[src/rtl/pixel_plotter_pkg.sv]
// Shared screen geometry, coordinate widths and the pixel entry format
// used by the plotter pipeline and the shape renderers.
package pixel_plotter_pkg;

    localparam int X_BITS              = 8;
    localparam int Y_BITS              = 7;
    localparam int SCREEN_W            = 160;
    localparam int SCREEN_H            = 120;
    localparam int COLOUR_BITS         = 3;
    localparam int ADDR_BITS           = 15;
    localparam int DEFAULT_FIFO_DEPTH  = 4;
    localparam int CLIP_COUNT_BITS     = 16;

    // One buffered pixel; write_flag=0 marks a clipped pixel kept only for ordering.
    typedef struct packed {
        logic                   last;
        logic                   write_flag;
        logic [COLOUR_BITS-1:0] colour;
        logic [ADDR_BITS-1:0]   addr;
    } pixel_entry_t;

    localparam int ENTRY_BITS = $bits(pixel_entry_t);

    function automatic logic on_screen(input logic [X_BITS-1:0] x,
                                       input logic [Y_BITS-1:0] y);
        return (int'(x) < SCREEN_W) && (int'(y) < SCREEN_H);
    endfunction

    function automatic logic [ADDR_BITS-1:0] linear_addr(input logic [X_BITS-1:0] x,
                                                         input logic [Y_BITS-1:0] y);
        return ADDR_BITS'(y) * ADDR_BITS'(SCREEN_W) + ADDR_BITS'(x);
    endfunction

endpackage

[src/rtl/pixel_fifo.sv]
// Synchronous first-word-fall-through FIFO; rdata always shows the head entry.
module pixel_fifo #(
    parameter int WIDTH = 8,
    parameter int DEPTH = 4,
    localparam int PTR_W = $clog2(DEPTH),
    localparam int CNT_W = PTR_W + 1
) (
    input  logic             clock,
    input  logic             resetn,
    input  logic             push,
    input  logic             pop,
    input  logic [WIDTH-1:0] wdata,
    output logic [WIDTH-1:0] rdata,
    output logic             full,
    output logic             empty,
    output logic [CNT_W-1:0] count
);

    logic [WIDTH-1:0] mem [DEPTH];
    logic [PTR_W-1:0] wr_ptr;
    logic [PTR_W-1:0] rd_ptr;

    // NOTE: storage has no reset; pointers and count alone define which entries are live.
    always_ff @(posedge clock) begin
        if (push) begin
            mem[wr_ptr] <= wdata;
        end
    end

    // NOTE: state registers use non-blocking assignments so every flop samples pre-edge values.
    always_ff @(posedge clock or negedge resetn) begin
        if (!resetn) begin
            wr_ptr <= '0;
            rd_ptr <= '0;
            count  <= '0;
        end else begin
            if (push) begin
                wr_ptr <= wr_ptr + PTR_W'(1);
            end
            if (pop) begin
                rd_ptr <= rd_ptr + PTR_W'(1);
            end
            case ({push, pop})
                2'b10:   count <= count + CNT_W'(1);
                2'b01:   count <= count - CNT_W'(1);
                default: count <= count;
            endcase
        end
    end

    assign rdata = mem[rd_ptr];
    assign full  = (count == CNT_W'(DEPTH));
    assign empty = (count == '0);

endmodule

[src/rtl/pixel_plotter.sv]
// Clips, addresses and buffers renderer pixels, then writes them to the
// framebuffer under valid/ready; pulses done when a shape's last pixel retires.
module pixel_plotter
    import pixel_plotter_pkg::*;
#(
    parameter int FIFO_DEPTH = DEFAULT_FIFO_DEPTH
) (
    input  logic                       clock,
    input  logic                       resetn,
    input  logic                       in_valid,
    output logic                       in_ready,
    input  logic [X_BITS-1:0]          in_x,
    input  logic [Y_BITS-1:0]          in_y,
    input  logic [COLOUR_BITS-1:0]     in_colour,
    input  logic                       in_last,
    output logic                       fb_we,
    input  logic                       fb_ready,
    output logic [ADDR_BITS-1:0]       fb_addr,
    output logic [COLOUR_BITS-1:0]     fb_data,
    output logic                       done,
    output logic [CLIP_COUNT_BITS-1:0] clipped_count
);

    localparam int              CNT_W   = $clog2(FIFO_DEPTH) + 1;
    localparam logic [CNT_W:0]  DEPTH_L = (CNT_W + 1)'(FIFO_DEPTH);

    pixel_entry_t   in_entry;
    logic           accept;

    logic           as_valid;
    pixel_entry_t   as_entry;

    logic [ENTRY_BITS-1:0] fifo_head_bits;
    pixel_entry_t   fifo_head;
    logic           fifo_full;
    logic           fifo_empty;
    logic [CNT_W-1:0] fifo_count;
    logic           fifo_pop;
    logic [CNT_W:0] occupancy;

    logic           out_valid;
    pixel_entry_t   out_entry;
    logic           out_retire;
    logic           out_load;

    // NOTE: every always_comb output gets a value on every path, so no latch is inferred.
    always_comb begin
        in_entry            = '0;
        in_entry.last       = in_last;
        in_entry.write_flag = on_screen(in_x, in_y);
        in_entry.colour     = in_colour;
        in_entry.addr       = linear_addr(in_x, in_y);
    end

    // The output register is deliberately excluded from the slot count.
    assign occupancy = {1'b0, fifo_count} + {{CNT_W{1'b0}}, as_valid};
    assign in_ready  = !fifo_full && (occupancy < DEPTH_L);
    assign accept    = in_valid && in_ready;

    always_ff @(posedge clock or negedge resetn) begin
        if (!resetn) begin
            as_valid      <= 1'b0;
            as_entry      <= '0;
            clipped_count <= '0;
        end else begin
            as_valid <= accept;
            if (accept) begin
                as_entry <= in_entry;
                if (!in_entry.write_flag && (clipped_count != '1)) begin
                    clipped_count <= clipped_count + CLIP_COUNT_BITS'(1);
                end
            end
        end
    end

    pixel_fifo #(
        .WIDTH (ENTRY_BITS),
        .DEPTH (FIFO_DEPTH)
    ) u_fifo (
        .clock  (clock),
        .resetn (resetn),
        .push   (as_valid),
        .pop    (fifo_pop),
        .wdata  (as_entry),
        .rdata  (fifo_head_bits),
        .full   (fifo_full),
        .empty  (fifo_empty),
        .count  (fifo_count)
    );

    assign fifo_head = pixel_entry_t'(fifo_head_bits);

    // Clipped entries spend one cycle here with fb_we low, then retire unconditionally.
    assign out_retire = out_valid && (!out_entry.write_flag || fb_ready);
    assign out_load   = !out_valid || out_retire;
    assign fifo_pop   = out_load && !fifo_empty;

    always_ff @(posedge clock or negedge resetn) begin
        if (!resetn) begin
            out_valid <= 1'b0;
            out_entry <= '0;
            done      <= 1'b0;
        end else begin
            done <= out_retire && out_entry.last;
            if (out_load) begin
                out_valid <= !fifo_empty;
                if (!fifo_empty) begin
                    out_entry <= fifo_head;
                end
            end
        end
    end

    assign fb_we   = out_valid && out_entry.write_flag;
    assign fb_addr = out_entry.addr;
    assign fb_data = out_entry.colour;

endmodule

[config.mk]
export PLATFORM = ihp-sg13g2
export DESIGN_NAME = pixel_plotter
export DESIGN_NICKNAME = d
export VERILOG_FILES = /design/src/rtl/pixel_plotter_pkg.sv /design/src/rtl/pixel_fifo.sv /design/src/rtl/pixel_plotter.sv
export SDC_FILE = /design/constraint.sdc
export NUM_CORES = 1
export LEC_CHECK = 0
export BUFFER_PORTS_ARGS = -buffer_cell sg13g2_buf_2
export CAP_MARGIN = 10
export CORE_ASPECT_RATIO = 1.25
export CORE_MARGIN = 24
export CORE_UTILIZATION = 64
export DETAILED_ROUTE_END_ITERATION = 8
export GPL_TIMING_DRIVEN = 0
export PLACE_DENSITY_LB_ADDON = 0.3
export SKIP_CTS_REPAIR_TIMING = 1
export SLEW_MARGIN = 25
export SYNTH_ARGS = -nofsm -noshare
export SYNTH_HDL_FRONTEND = slang
export SYNTH_SLANG_ARGS = --single-unit
[constraint.sdc]
create_clock -name clock -period 2.4 [get_ports clock]
set_clock_uncertainty 0.15 [all_clocks]
set_input_delay 0.36 -clock clock [delete_from_list [all_inputs] [get_ports clock]]
set_output_delay 0.36 -clock clock [all_outputs]
set_load 0.05 [all_outputs]
# --- Word level (Yosys, flattened, before mapping) ---
# Memory sizes are Yosys's and may differ from the RTL's. A register that Yosys moved wholly into a read port is not among the register bits.
# Index checks and enable logic that the tools add are counted.
op_classes:
  add_sub_neg: 7
  mul: 1
  magnitude_cmp: 3
  n_eq_ne: 4
  muxes: 3
  n_bitwise: 1
  n_reduce_logical: 20
ops:
  columns: ["operator", "count"]
  rows:
  - ["adder 16 x 1 -> 16 bit (second input constant)", 1]
  - ["inequality test 16 bit (second input constant)", 1]
  - ["adder 15 x 8 -> 15 bit", 1]
  - ["multiplier 7 x 3 -> 10 bit (second input constant)", 1]
  - ["logical AND 1 bit", 8]
  - ["less-than comparator 8 bit (second input constant)", 1]
  - ["less-than comparator 7 bit (second input constant)", 1]
  - ["zero test 1 bit", 6]
  - ["one-hot mux 3 bit (2 select lines)", 1]
  - ["adder 2 x 1 -> 2 bit (second input constant)", 2]
  - ["adder 3 x 1 -> 4 bit", 1]
  - ["less-than comparator 4 x 3 -> 1 bit (second input constant)", 1]
  - ["AND reduction 2 bit", 2]
  - ["adder 3 x 1 -> 3 bit (second input constant)", 1]
  - ["== test 3 bit (second input constant)", 1]
  - ["zero test 3 bit", 1]
  - ["subtractor 3 x 1 -> 3 bit (second input constant)", 1]
  - ["== test 2 x 1 -> 1 bit (second input constant)", 1]
  - ["== test 2 bit (second input constant)", 1]
  - ["logical OR 1 bit", 2]
  - ["two-way mux 1 bit", 2]
  - ["nonzero test 2 bit", 1]
  - ["NOT 1 bit", 1]
totals:
  ff_bits: 46
  ram_bits: 80
  in_bits: 23
  word_cells: 51
  memories: 1
memory_table:
  columns: ["memory", "words", "width", "rd", "rd_ports_with_merged_regs", "write_ports", "line", "text"]
  rows:
  - ["u_fifo.mem", 4, 20, 1, 1, 1, "pixel_fifo.sv:19", "logic [WIDTH-1:0] mem [DEPTH];"]

# --- Longest topological paths before layout ---
# Gate-level depths: netlist (run 1).
logic_depth:
  ltp_word: 7
  mapped_depth: 9

# --- By module ---
# Synthesis (run 1) repeated with hierarchy kept, for this count alone.
hier_totals:
  hier_cells: 516
  hier_area_um2: 12510.1
modules_own_cells:
  columns: ["module", "instances", "cells_each", "area_each_um2", "seq_area_each_um2"]
  rows:
  - ["pixel_fifo", 1, 224, 6965.4, 4262.0]
  - ["pixel_plotter", 1, 292, 5544.7, 2890.3]

# --- Worst setup path before layout (run 1) ---
# No wires, ideal clock.
synth_timing:
  kind: "register -> register"
  startpoint: "register clipped_count[2]"
  endpoint: "register clipped_count[12]"
  setup_time_ns: 0.129
  t_arrival_ns: 1.324
  t_required_ns: 2.121
  path_slack_ns: 0.797
  stages_incl_launch_ff: 8
  n_path_buf: 0
  period_less_slack_ns: 1.603
  cell_sequence: "dfrbpq_1 and3_2 nand4_1 nor3_2 nor2b_2 nand3_1 nor3_2 xor2_1"
synth_via:
  elab_chain_len: 3
synth_lines:
  columns: ["element", "line", "text"]
  rows:
  - ["start, declared", "pixel_plotter.sv:21", "output logic [CLIP_COUNT_BITS-1:0] clipped_count"]
  - ["start signal, assigned", "pixel_plotter.sv:70", "clipped_count <= clipped_count + CLIP_COUNT_BITS'(1);"]
  - ["parallel branches: the longest is 3 deep, another holds adder 16 x 1 -> 16 bit", null, null]
# Parallel ways; which one is timed is not known.
# A chain may end at the register's enable or synchronous reset.

# --- Worst setup path after layout (run 1) ---
layout_timing:
  startpoint: "register as_valid"
  endpoint: "register clipped_count[4]"
layout_via:
  elab_chain_len: 5
layout_lines:
  columns: ["element", "line", "text"]
  rows:
  - ["start, declared", "pixel_plotter.sv:30", "logic as_valid;"]
  - ["start signal, assigned", "pixel_plotter.sv:66", "as_valid <= accept;"]
  - ["adder 3 x 1 -> 4 bit", "pixel_plotter.sv:56", "assign occupancy = {1'b0, fifo_count} + {{CNT_W{1'b0}}, as_valid};"]
  - ["less-than comparator 4 x 3 -> 1 bit", "pixel_plotter.sv:57", "assign in_ready = !fifo_full && (occupancy < DEPTH_L);"]
  - ["logical AND 1 bit", "pixel_plotter.sv:57", null]
  - ["logical AND 1 bit", "pixel_plotter.sv:58", "assign accept = in_valid && in_ready;"]
  - ["AND reduction 2 bit (no source line)", null, null]
# No other way between the ends.

==> summary.md, run 1 <==
| Metric | Value |
|---|---|
| Final Power | `11.0 mW` |
| Routed len/inst | `31.4 um` |
| Mapped Area | `12500 um2` |
| Largest cells by area after synthesis | `dfrbpq_1 (57%), mux2_1 (16%), mux4_1 (6.1%), xnor2_1 (3.1%), buf_1 (2.1%)` |
| Detail Route Antenna Nets | `0` |
| Initial DRT Pass Iterations | `4` |
| Clk buf depth | `3` |
| Rel. slew slack | `0.810` |
| PortBufs | `53` |
| TritonCTS clock tree | `built` |
| Post-synth top area cell | `dfrbpq_1` |
| Final setup viols | `0` |
| Kind of critical path | `reg2reg` |
| Startpoint types | `flop` |
| Hold Startpoint | `in_x[1]` |
| Final worst path period share | `0.899` |
| CTS sink cnt | `146` |
| Final hold viol count | `0` |
| Tap Count | `0` |
| Die W | `around 170 um` |
| Crit Reg-Reg Endpoint | `clipped_count[4]` |
| Achievable Freq | `0.463 GHz` |
| Worst Hold Class | `in2reg` |
| WP data required | `2.49 ns` |
| Syn_area_per_cell | `23.7 um2` |
| Reg clk slew, reported paths | `about 0.020 ns` |
| Maximum VDD drop | `13400 uV` |
| Die Area | `between 30000 and 40000 um2` |
| Starting Density | `0.663` |
| Antenna diodes | `0` |
| Multi-input gate area | `4690 um2` |
| Status | `complete, but fails checks` |
| Initial antenna violation count | `0` |
| Crit path launch | `as_valid` |
| Most common cell after layout, fill and taps aside | `dfrbpq_1` |
| Final nets | `768` |
| Core area | `18900 um2` |
| Seq/Total Area, Yosys | `0.572` |
| RSZ-0062 raised after global routing | `no` |
| Fillcell total | `616` |
| Largest fanout on the critical path | `8` |
| Measured slew at the worst slew-check pin | `roughly 0.48 ns` |
| Synth warn | `1` |
| Die H | `204 um` |
| Total of max-cap violations | `0` |
| Mapped Cells | `around 530` |
| CTS buffer count | `49` |
| Vias in the first global route | `4939` |
| CP arrival | `~2.3 ns` |
| First-pass GRT wire length | `36300 um` |
| Post-route DRC violation count | `0` |
| Final wirelength | `23800 um` |
| Cell Rows | `40` |
| GRT Residual Overflow | `0` |
| Via density | `6.20` |
| I/O pins | `60` |
| Reg-to-reg slack, setup | `around 0.24 ns` |
| CTS HTree Levels | `5` |
| LEAKAGE | `359 nW` |
| Placer Congestion | `0.493` |
| Initial DRC count | `328` |
| PwrDens | `714 nW/um2` |
| Commonest non-fill, non-tap cells in the layout | `dfrbpq_1 (146), mux2_1 (111), tiehi (80), buf_1 (72), buf_2 (57)` |
| Failing checks | `max-fanout violations` |
| Worst R2R Start | `as_valid` |
| Post-layout min period | `2.16 ns` |
| Crit path capture type | `flop` |
| Register-to-Register Path Depth | `11` |
| Reg area | `7150 um2` |
| Largest net degree at the start of global routing | `17` |
| Root buffer cell | `buf_8` |
| HPWL Detailed | `15900 um` |
| Layout cell share with drive strength beyond 1 | `0.170` |
| Synth top area share | `0.572` |
| Number of synthesized register bits | `146` |
| Cell variety after synth | `37` |
| Critical Path End | `clipped_count[4]` |
| Pins Over Slew Limit | `0` |
| DR vias | `4695` |
| P&R area growth vs syn | `23.1%` |
| TNS Setup | `0 ns` |
| Clock Latency Late Sink | `0.37 ns` |
| GRT Overall Usage | `0.0905` |
| Max-fanout violation count | `1` |
critical path: stages, from the launching register on:
cell      delay, ns
dfrbpq_1       0.18
buf_8          0.08
buf_1          0.14
nand3_1        0.10
nand3b_1       0.25
buf_4          0.17
buf_1          0.24
nor3_2         0.23
and3_1         0.17
buf_2          0.09
nand3_1        0.10
xnor2_1        0.12
area by class of cell:
cell class,instances,share of cell area
Tie cell,80,0.0377
Clock inverter,14,0.00495
Sequential cell,146,0.464
Buffer,53,0.0380
Timing Repair Buffer,88,0.0477
Clock buffer,49,0.0977
Multi-Input combinational cell,314,0.305
Inverter,13,0.00483
worst min path at each step:
stage / end / slack [ns] / cells after the start
4_1_cts: as_entry[1] / 0.02 / 2
5_1_grt: as_entry[1] / 0.004 / 2
3_3_place_gp: done / 0.12 / 2
3_5_place_dp: done / 0.13 / 2
2_1_floorplan: done / 0.10 / 2
6_report: as_entry[1] / 0.03 / 2
cell families (layout without fill, tap and decap cells):
logic type / after synthesis / count (layout) / synth area share
AOI/OAI and AO/OA: 44 / 44 / 0.0332
xor gates and xnor gates: 39 / 39 / 0.0452
muxes: 131 / 131 / 0.222
and+or+nand+nor: 100 / 100 / 0.0748
buffers and inverters: 66 / 217 / 0.0528
other: 1 / 80 / 0.000580
DFF: 146 / 146 / 0.572
metrics by stage:
step                utilization  cells  hold WS, ns  cell area, um2  setup slack (ns)
global placement          0.719    659        0.118           13600             0.632
floorplan                     -    606        0.104           13100             0.797
finish                    0.816    757       0.0343           15400             0.242
global route              0.816    757      0.00388           15400             0.140
detailed placement        0.733    694        0.128           13800             0.247
CTS                       0.816    757       0.0215           15400             0.246
layer usage:
layer	wire, um	up-vias	share of wire	global-route usage
Metal2	13700	2212	0.57	0.246
Metal3	9330	138	0.39	0.129
Metal4	783	6	0.033	0.00150
Metal5	7	-	0.00029	0
Metal1	-	2339	-	-
report_power, final:
part | total, mW | switching, mW | internal, mW
clock | 2.88 | 0.891 | 1.99
sequential | 5.30 | 0.501 | 4.80
combinational | 2.81 | 1.29 | 1.52
total | 11.0 | 2.69 | 8.31
sequential cells by signal, indices dropped and copies added, names as in the netlist:
name,cells
as_valid,1
u_fifo.rd_ptr,2
out_entry,2
clipped_count,16
u_fifo.wr_ptr,2
fb_addr,15
u_fifo.mem,80
done,1
out_valid,1
u_fifo.count,3
as_entry,20
fb_data,3
Yosys cell counts (all sizes together):
cell,number
a21o,1
a21oi,10
a22oi,7
and2,10
and3,4
and4,2
buf,53
dfrbpq,146
inv,13
mux2,111
mux4,20
nand2,28
nand2b,4
nand3,9
nand3b,4
nand4,3
nor2,11
nor2b,9
nor3,7
nor4,1
o21ai,26
or2,4
or3,3
or4,1
tiehi,1
xnor2,27
xor2,12
Power figures use the tool's default switching activity.
==> run 2, diff against run 1 <==
CORE_UTILIZATION = 53   (was 64)
clock period = 1.85 ns   (was 2.4 ns; I/O delays follow)
==> run 2 against run 1 <==
  * The flow still finishes with violations (max-fanout violations)
  * Utilization shrank 13 points
  * Setup slack lost 0.12 ns
  * Count of clock-buffer cells in the layout is the same
  * Hold slack lost 0.018 ns
  * Sequential cell count is the same
  * Critical path depth shrank 3
  * Final area grew 1.5%
  * Largest power group unchanged
  * Maximum frequency grew 25%
  * Non-clock buffer count grew 16
  * Total power grew 28%
  * Critical endpoint is now fb_addr[5]
  * Wire length shrank 8.2%
  * Critical path type unchanged
  * Combinational power grew 28%
==> summary.md, run 2 (synthesized netlist as in run 1, its figures left out) <==
| Metric | Value |
|---|---|
| Final setup viols | `0 (unchanged)` |
| Largest Register | `u_fifo.mem` |
| Critical Path Slowest Stage Cell | `buf_1` |
| First-pass GRT wire length | `33600 um (-7.4%)` |
| Maximum VDD drop | `11900 uV (-11%)` |
| WP data required | `1.94 ns (-0.55 ns)` |
| Kind of critical path | `reg2reg` |
| Area after DPL | `13800 um2 (unchanged)` |
| Clk buf depth | `3 (unchanged)` |
| Layout cell share with drive strength beyond 1 | `0.173 (+0.00294)` |
| Initial DRT Pass Iterations | `4 (unchanged)` |
| Number of flip-flops under the largest register name | `80 (unchanged)` |
| Startpoint types | `flop` |
| Reg-to-reg slack, setup | `0.12 ns (-0.12 ns)` |
| Top Registers | `u_fifo.mem: 80 flops, as_entry: 20 flops, clipped_count: 16 flops` |
| CTS HTree Levels | `5 (unchanged)` |
| Crit path max-delay family | `buffers and inverters` |
| CP arrival | `1.82 ns (-0.43 ns)` |
| CTS sink cnt | `146 (unchanged)` |
| I/O pins | `60 (unchanged)` |
| Post-Layout Cell Count | `773 (+2.1%)` |
| Register-to-Register Path Depth | `8 (-3)` |
| Largest fanout on the critical path | `8 (unchanged)` |
| Busiest layer in global routing | `Metal2` |
| WP depth | `8 (-3)` |
| Metal4 Use GR | `0 (-0.00150)` |
| Post-layout min period | `1.73 ns (-0.433 ns)` |
| Worst Hold Class | `in2reg` |
| GRT Overall Usage | `0.0730 (-0.0175)` |
| Final worst path period share | `0.933 (+0.0333)` |
| Total of max-cap violations | `0 (unchanged)` |
| Critical Path End | `fb_addr[5]` |
| Initial antenna violation count | `0 (unchanged)` |
| Starting Density | `0.548 (-0.115)` |
| Tap Count | `0 (unchanged)` |
| WHS | `0.0161 ns (-0.0182 ns)` |
| Reg clk slew, reported paths | `0.03 ns (about the same)` |
| DR vias | `4533 (-3.5%)` |
| Max-fanout violation count | `1 (unchanged)` |
| Post-route DRC violation count | `0 (unchanged)` |
| Via density | `5.86 (-5.4%)` |
| Commonest non-fill, non-tap cells in the layout | `dfrbpq_1 (146), mux2_1 (111), tiehi (80), buf_1 (73), buf_2 (60)` |
| Die W | `185 um (+7.1%)` |
| Cell Rows | `44 (+10%)` |
| Antenna diodes | `0 (unchanged)` |
| Most common cell after layout, fill and taps aside | `dfrbpq_1` |
| HPWL Detailed | `16100 um (+1.2%)` |
| Root buffer cell | `buf_8` |
| Largest net degree at the start of global routing | `17 (unchanged)` |
| Status | `complete, but fails checks` |
| LEAKAGE | `587 nW (+64%)` |
| Final Util | `0.685 (-0.132)` |
| Clock Latency Late Sink | `0.37 ns (about the same)` |
| Achievable Freq | `0.580 GHz (+25%)` |
| CTS buffer count | `49 (unchanged)` |
| PortBufs | `53 (unchanged)` |
| Critical Path, Cell by Cell | `nor2b_1 -> and2_1 -> buf_1 -> or2_1 -> buf_1 -> buf_2 -> buf_1 -> mux2_1` |
| GR Util Metal2 | `0.195 (-0.0507)` |
| Initial DRC count | `154 (-53%)` |
| Worst R2R Start | `out_entry[18]` |
| Final wirelength | `21800 um (-8.2%)` |
| Rel. slew slack | `0.806 (-0.00363)` |
| Crit Reg-Reg Endpoint | `fb_addr[5]` |
| Final hold viol count | `0 (unchanged)` |
| Crit path launch | `out_entry[18]` |
| Metal3 Usage GRT | `0.106 (-0.0222)` |
| Pins Over Slew Limit | `0 (unchanged)` |
| PwrDens | `902 nW/um2 (+26%)` |
| Final Power | `14.1 mW (+28%)` |
| Crit-path most repeated cell | `buf_1` |
| P&R area growth vs syn | `24.9%` |
| Die Area | `40800 um2 (+15%)` |
| Fillcell total | `964 (+56%)` |
| Crit path capture type | `flop` |
| Routed len/inst | `28.3 um (-10%)` |
| Failing checks | `max-fanout violations` |
| WP buf/inv | `4 (-1)` |
| Die H | `220 um (+7.6%)` |
| Placed insts | `694 (unchanged)` |
| Crit path largest cell delay | `0.28 ns (+0.03 ns)` |
| Measured slew at the worst slew-check pin | `0.486 ns (+0.00910 ns)` |
| Detail Route Antenna Nets | `0 (unchanged)` |
| Placer Congestion | `0.488 (-1.1%)` |
| Vias in the first global route | `4765 (-3.5%)` |
| Cell area after layout | `15600 um2 (+1.5%)` |
| Final nets | `784 (+2.1%)` |
| TritonCTS clock tree | `built` |
| Core area | `22800 um2 (+21%)` |
| GRT Residual Overflow | `0 (unchanged)` |
-- run 2: cell types whose count changed in the layout (fill, tap and decap cells not counted) --
cell and delta:
buf_2 +3, buf_1 +1, buf_4 +2, dlygate4sd3_1 +10
-- run 2: per-stage QoR --
stage                     setup slack, ns  TNS [ns]
after global placement              0.148         0
after CTS                          -0.282     -2.98
after detailed placement           -0.248     -3.02
final                               0.125         0
after global routing             -0.00463  -0.00949
after floorplan                     0.247         0
-- run 2: worst min-delay path: cells and delay by family --
family          cells  cell delay (ns)
compound gates      1             0.05
xor+xnor            1             0.08
buf+inv             1             0.09
-- run 2: how the worst min path moves through the flow --
stage	start	end	slack, ns	depth (start not counted)
finish	in_x[5]	as_entry[5]	0.02	3
global route	in_x[5]	as_entry[5]	0.02	3
CTS	in_colour[0]	as_entry[15]	-0.07	2
detailed placement	out_valid	done	0.13	2
global placement	out_valid	done	0.12	2
floorplan	out_entry[19]	done	0.10	2
-- run 2: final cells by class --
| cell class | count | area, um2 | share of cell area |
|---|---|---|---|
| Sequential cell | 146 | 7150 | 0.458 |
| Timing Repair Buffer | 104 | 960 | 0.0614 |
| Tie cell | 80 | 581 | 0.0371 |
| Clock buffer | 49 | 1500 | 0.0962 |
| Buffer | 53 | 588 | 0.0376 |
| Clock inverter | 14 | 76.2 | 0.00488 |
| Multi-Input combinational cell | 314 | 4690 | 0.300 |
| Inverter | 13 | 74.4 | 0.00476 |
-- run 2: where the power goes --
group / switching (mW) / internal, mW / total [mW]
Sequential: 0.587 / 6.22 / 6.81
Clock: 1.11 / 2.58 / 3.69
Combinational: 1.61 / 2.00 / 3.61
Total: 3.30 / 10.8 / 14.1
-- run 2: per-layer routing --
metal / wire length [um] / share of wire
Metal3: 8760 / 0.40
Metal2: 12800 / 0.59
Metal5: 27 / 0.0012
Metal4: 253 / 0.012
==> run 3, diff against run 2 <==
PLACE_DENSITY = 0.78   (was unset)
PLACE_DENSITY_LB_ADDON = unset   (was 0.3)
==> run 3 against run 2 <==
  * The flow still finishes with violations (max-fanout violations)
  * Total power about the same
  * Register-to-register slack about the same
  * Sequential cell count unchanged
  * Count of clock-buffer cells in the layout unchanged
  * Largest cell class unchanged
  * Highest routed layer is now Metal4
==> summary.md, run 3 (synthesized netlist as in run 1, its figures left out) <==
| Metric | Value |
|---|---|
| WHS | `0.0229 ns (+0.00678 ns)` |
| Crit path launch | `u_fifo.rd_ptr[0]` |
| TNS Setup | `0 ns (unchanged)` |
| Root buffer cell | `buf_8` |
| Largest net degree at the start of global routing | `17 (unchanged)` |
| Startpoint types | `flop` |
| GRT Residual Overflow | `0 (unchanged)` |
| Total of max-cap violations | `0 (unchanged)` |
| CTS HTree Levels | `5 (unchanged)` |
| Reg-to-reg slack, setup | `0.12 ns (about the same)` |
| Die W | `185 um (unchanged)` |
| Final nets | `784 (unchanged)` |
| Die Area | `40800 um2 (unchanged)` |
| Crit path capture type | `flop` |
| Metal4 WL post-DR | `364 um (+44%)` |
| Clk buf depth | `3 (unchanged)` |
| Vias in the first global route | `4716 (-1.0%)` |
| Number of flip-flops under the largest register name | `80 (unchanged)` |
| Achievable Freq | `0.579 GHz (about the same)` |
| PwrDens | `903 nW/um2 (about the same)` |
| Die H | `220 um (unchanged)` |
| Final hold viol count | `0 (unchanged)` |
| Final Power | `14.1 mW (about the same)` |
| First-pass GRT wire length | `33500 um (-0.45%)` |
| Core area | `22800 um2 (unchanged)` |
| Largest fanout on the critical path | `8 (unchanged)` |
| RSZ-0062 raised after global routing | `no` |
| Top Metal Used | `Metal4` |
| HPWL Detailed | `16100 um (+0.16%)` |
| I/O pins | `60 (unchanged)` |
| Metal2 WL | `12800 um (about the same)` |
| Crit Reg-Reg Endpoint | `fb_addr[10]` |
| WP data required | `1.94 ns (about the same)` |
| Maximum VDD drop | `15600 uV (+31%)` |
| PortBufs | `53 (unchanged)` |
| Antenna diodes | `0 (unchanged)` |
| Fillcell total | `981 (+1.8%)` |
| Tap Count | `0 (unchanged)` |
| Status | `complete, but fails checks` |
| Final setup viols | `0 (unchanged)` |
| Rel. slew slack | `0.812 (+0.00534)` |
| Top Registers | `u_fifo.mem: 80 flops, as_entry: 20 flops, clipped_count: 16 flops` |
| Commonest non-fill, non-tap cells in the layout | `dfrbpq_1 (146), mux2_1 (111), tiehi (80), buf_1 (72), buf_2 (59)` |
| CTS buffer count | `49 (unchanged)` |
| P&R area growth vs syn | `25.0% (about the same)` |
| Max-fanout violation count | `1 (unchanged)` |
| Cell Rows | `44 (unchanged)` |
| Initial DRT Pass Iterations | `5 (+1)` |
| Final wirelength | `21800 um (-0.24%)` |
| CTS sink cnt | `146 (unchanged)` |
| Most common cell after layout, fill and taps aside | `dfrbpq_1` |
| Placer Congestion | `0.494 (+1.4%)` |
| Measured slew at the worst slew-check pin | `0.472 ns (-0.0134 ns)` |
| Routed len/inst | `28.2 um (-0.24%)` |
| Register-to-Register Path Depth | `5 (-3)` |
| Post-route DRC violation count | `0 (unchanged)` |
| Initial DRC count | `223 (+45%)` |
| Pins Over Slew Limit | `0 (unchanged)` |
| CP arrival | `1.82 ns (about the same)` |
| Failing checks | `max-fanout violations` |
| LEAKAGE | `581 nW (-1.0%)` |
| Initial antenna violation count | `0 (unchanged)` |
| Worst Hold Class | `in2reg` |
| Clock Latency Late Sink | `0.36 ns (about the same)` |
| Via density | `5.84 (-0.49%)` |
| Metal3 wire len | `8620 um (-1.5%)` |
| Worst R2R Start | `u_fifo.rd_ptr[0]` |
| Post-layout min period | `1.73 ns (+0.000579 ns)` |
| Largest Register | `u_fifo.mem` |
| Critical Path End | `fb_addr[10]` |
| Final worst path period share | `0.933 (about the same)` |
| Layout cell share with drive strength beyond 1 | `0.173 (unchanged)` |
| Starting Density | `0.548 (unchanged)` |
| Reg clk slew, reported paths | `0.02 ns (about the same)` |
| Kind of critical path | `reg2reg` |
| Detail Route Antenna Nets | `0 (unchanged)` |
| TritonCTS clock tree | `built` |
| DR vias | `4511 (-0.49%)` |
| GRT Overall Usage | `0.0726 (-0.000410)` |
[run 3: power breakdown]
| group | switching [mW] | total, mW | internal, mW |
|---|---|---|---|
| sequential | 0.583 | 6.81 | 6.22 |
| combinational | 1.62 | 3.62 | 2.00 |
| clock | 1.11 | 3.69 | 2.58 |
| total | 3.31 | 14.1 | 10.8 |
[run 3: stage by stage]
stage	worst slack, ns	util	std cells	cell area [um2]
floorplan	0.247	-	606	13100
global placement	0.157	0.594	659	13600
detailed placement	-0.274	0.605	694	13800
CTS	-0.295	0.675	757	15400
global route	0.0410	0.685	773	15600
finish	0.124	0.685	773	15600
[run 3: worst max-delay path, cell delays in order, from the launching register on]
cell and delay, ns:
dfrbpq_1 0.18, buf_1 0.17, buf_1 0.20, buf_1 0.42
mux4_1 0.35, mux2_1 0.13
[run 3: worst min path at each step]
stage	start	end	slack (ns)	cells after the start
after global placement	out_valid	done	0.12	2
after detailed placement	out_entry[19]	done	0.12	2
after floorplan	out_entry[19]	done	0.10	2
final	in_x[5]	as_entry[5]	0.02	3
after CTS	in_colour[1]	as_entry[16]	-0.06	2
after global routing	in_x[5]	as_entry[5]	0.02	3
[run 3: area by class of cell]
class | count | area (um2) | share of cell area
clock buffers | 49 | 1500 | 0.0961
plain buffers | 53 | 588 | 0.0376
repair buffers | 104 | 974 | 0.0623
flip-flops and latches | 146 | 7150 | 0.457
tie cells | 80 | 581 | 0.0371
inverters | 13 | 74.4 | 0.00476
clock inverters | 14 | 76.2 | 0.00487
multi-input cells | 314 | 4690 | 0.300
[run 3: metal layers]
layer	GRT usage	up-vias
Metal1	-	2379
Metal3	0.104	61
Metal2	0.196	2071
Metal5	0	-
Metal4	0	0
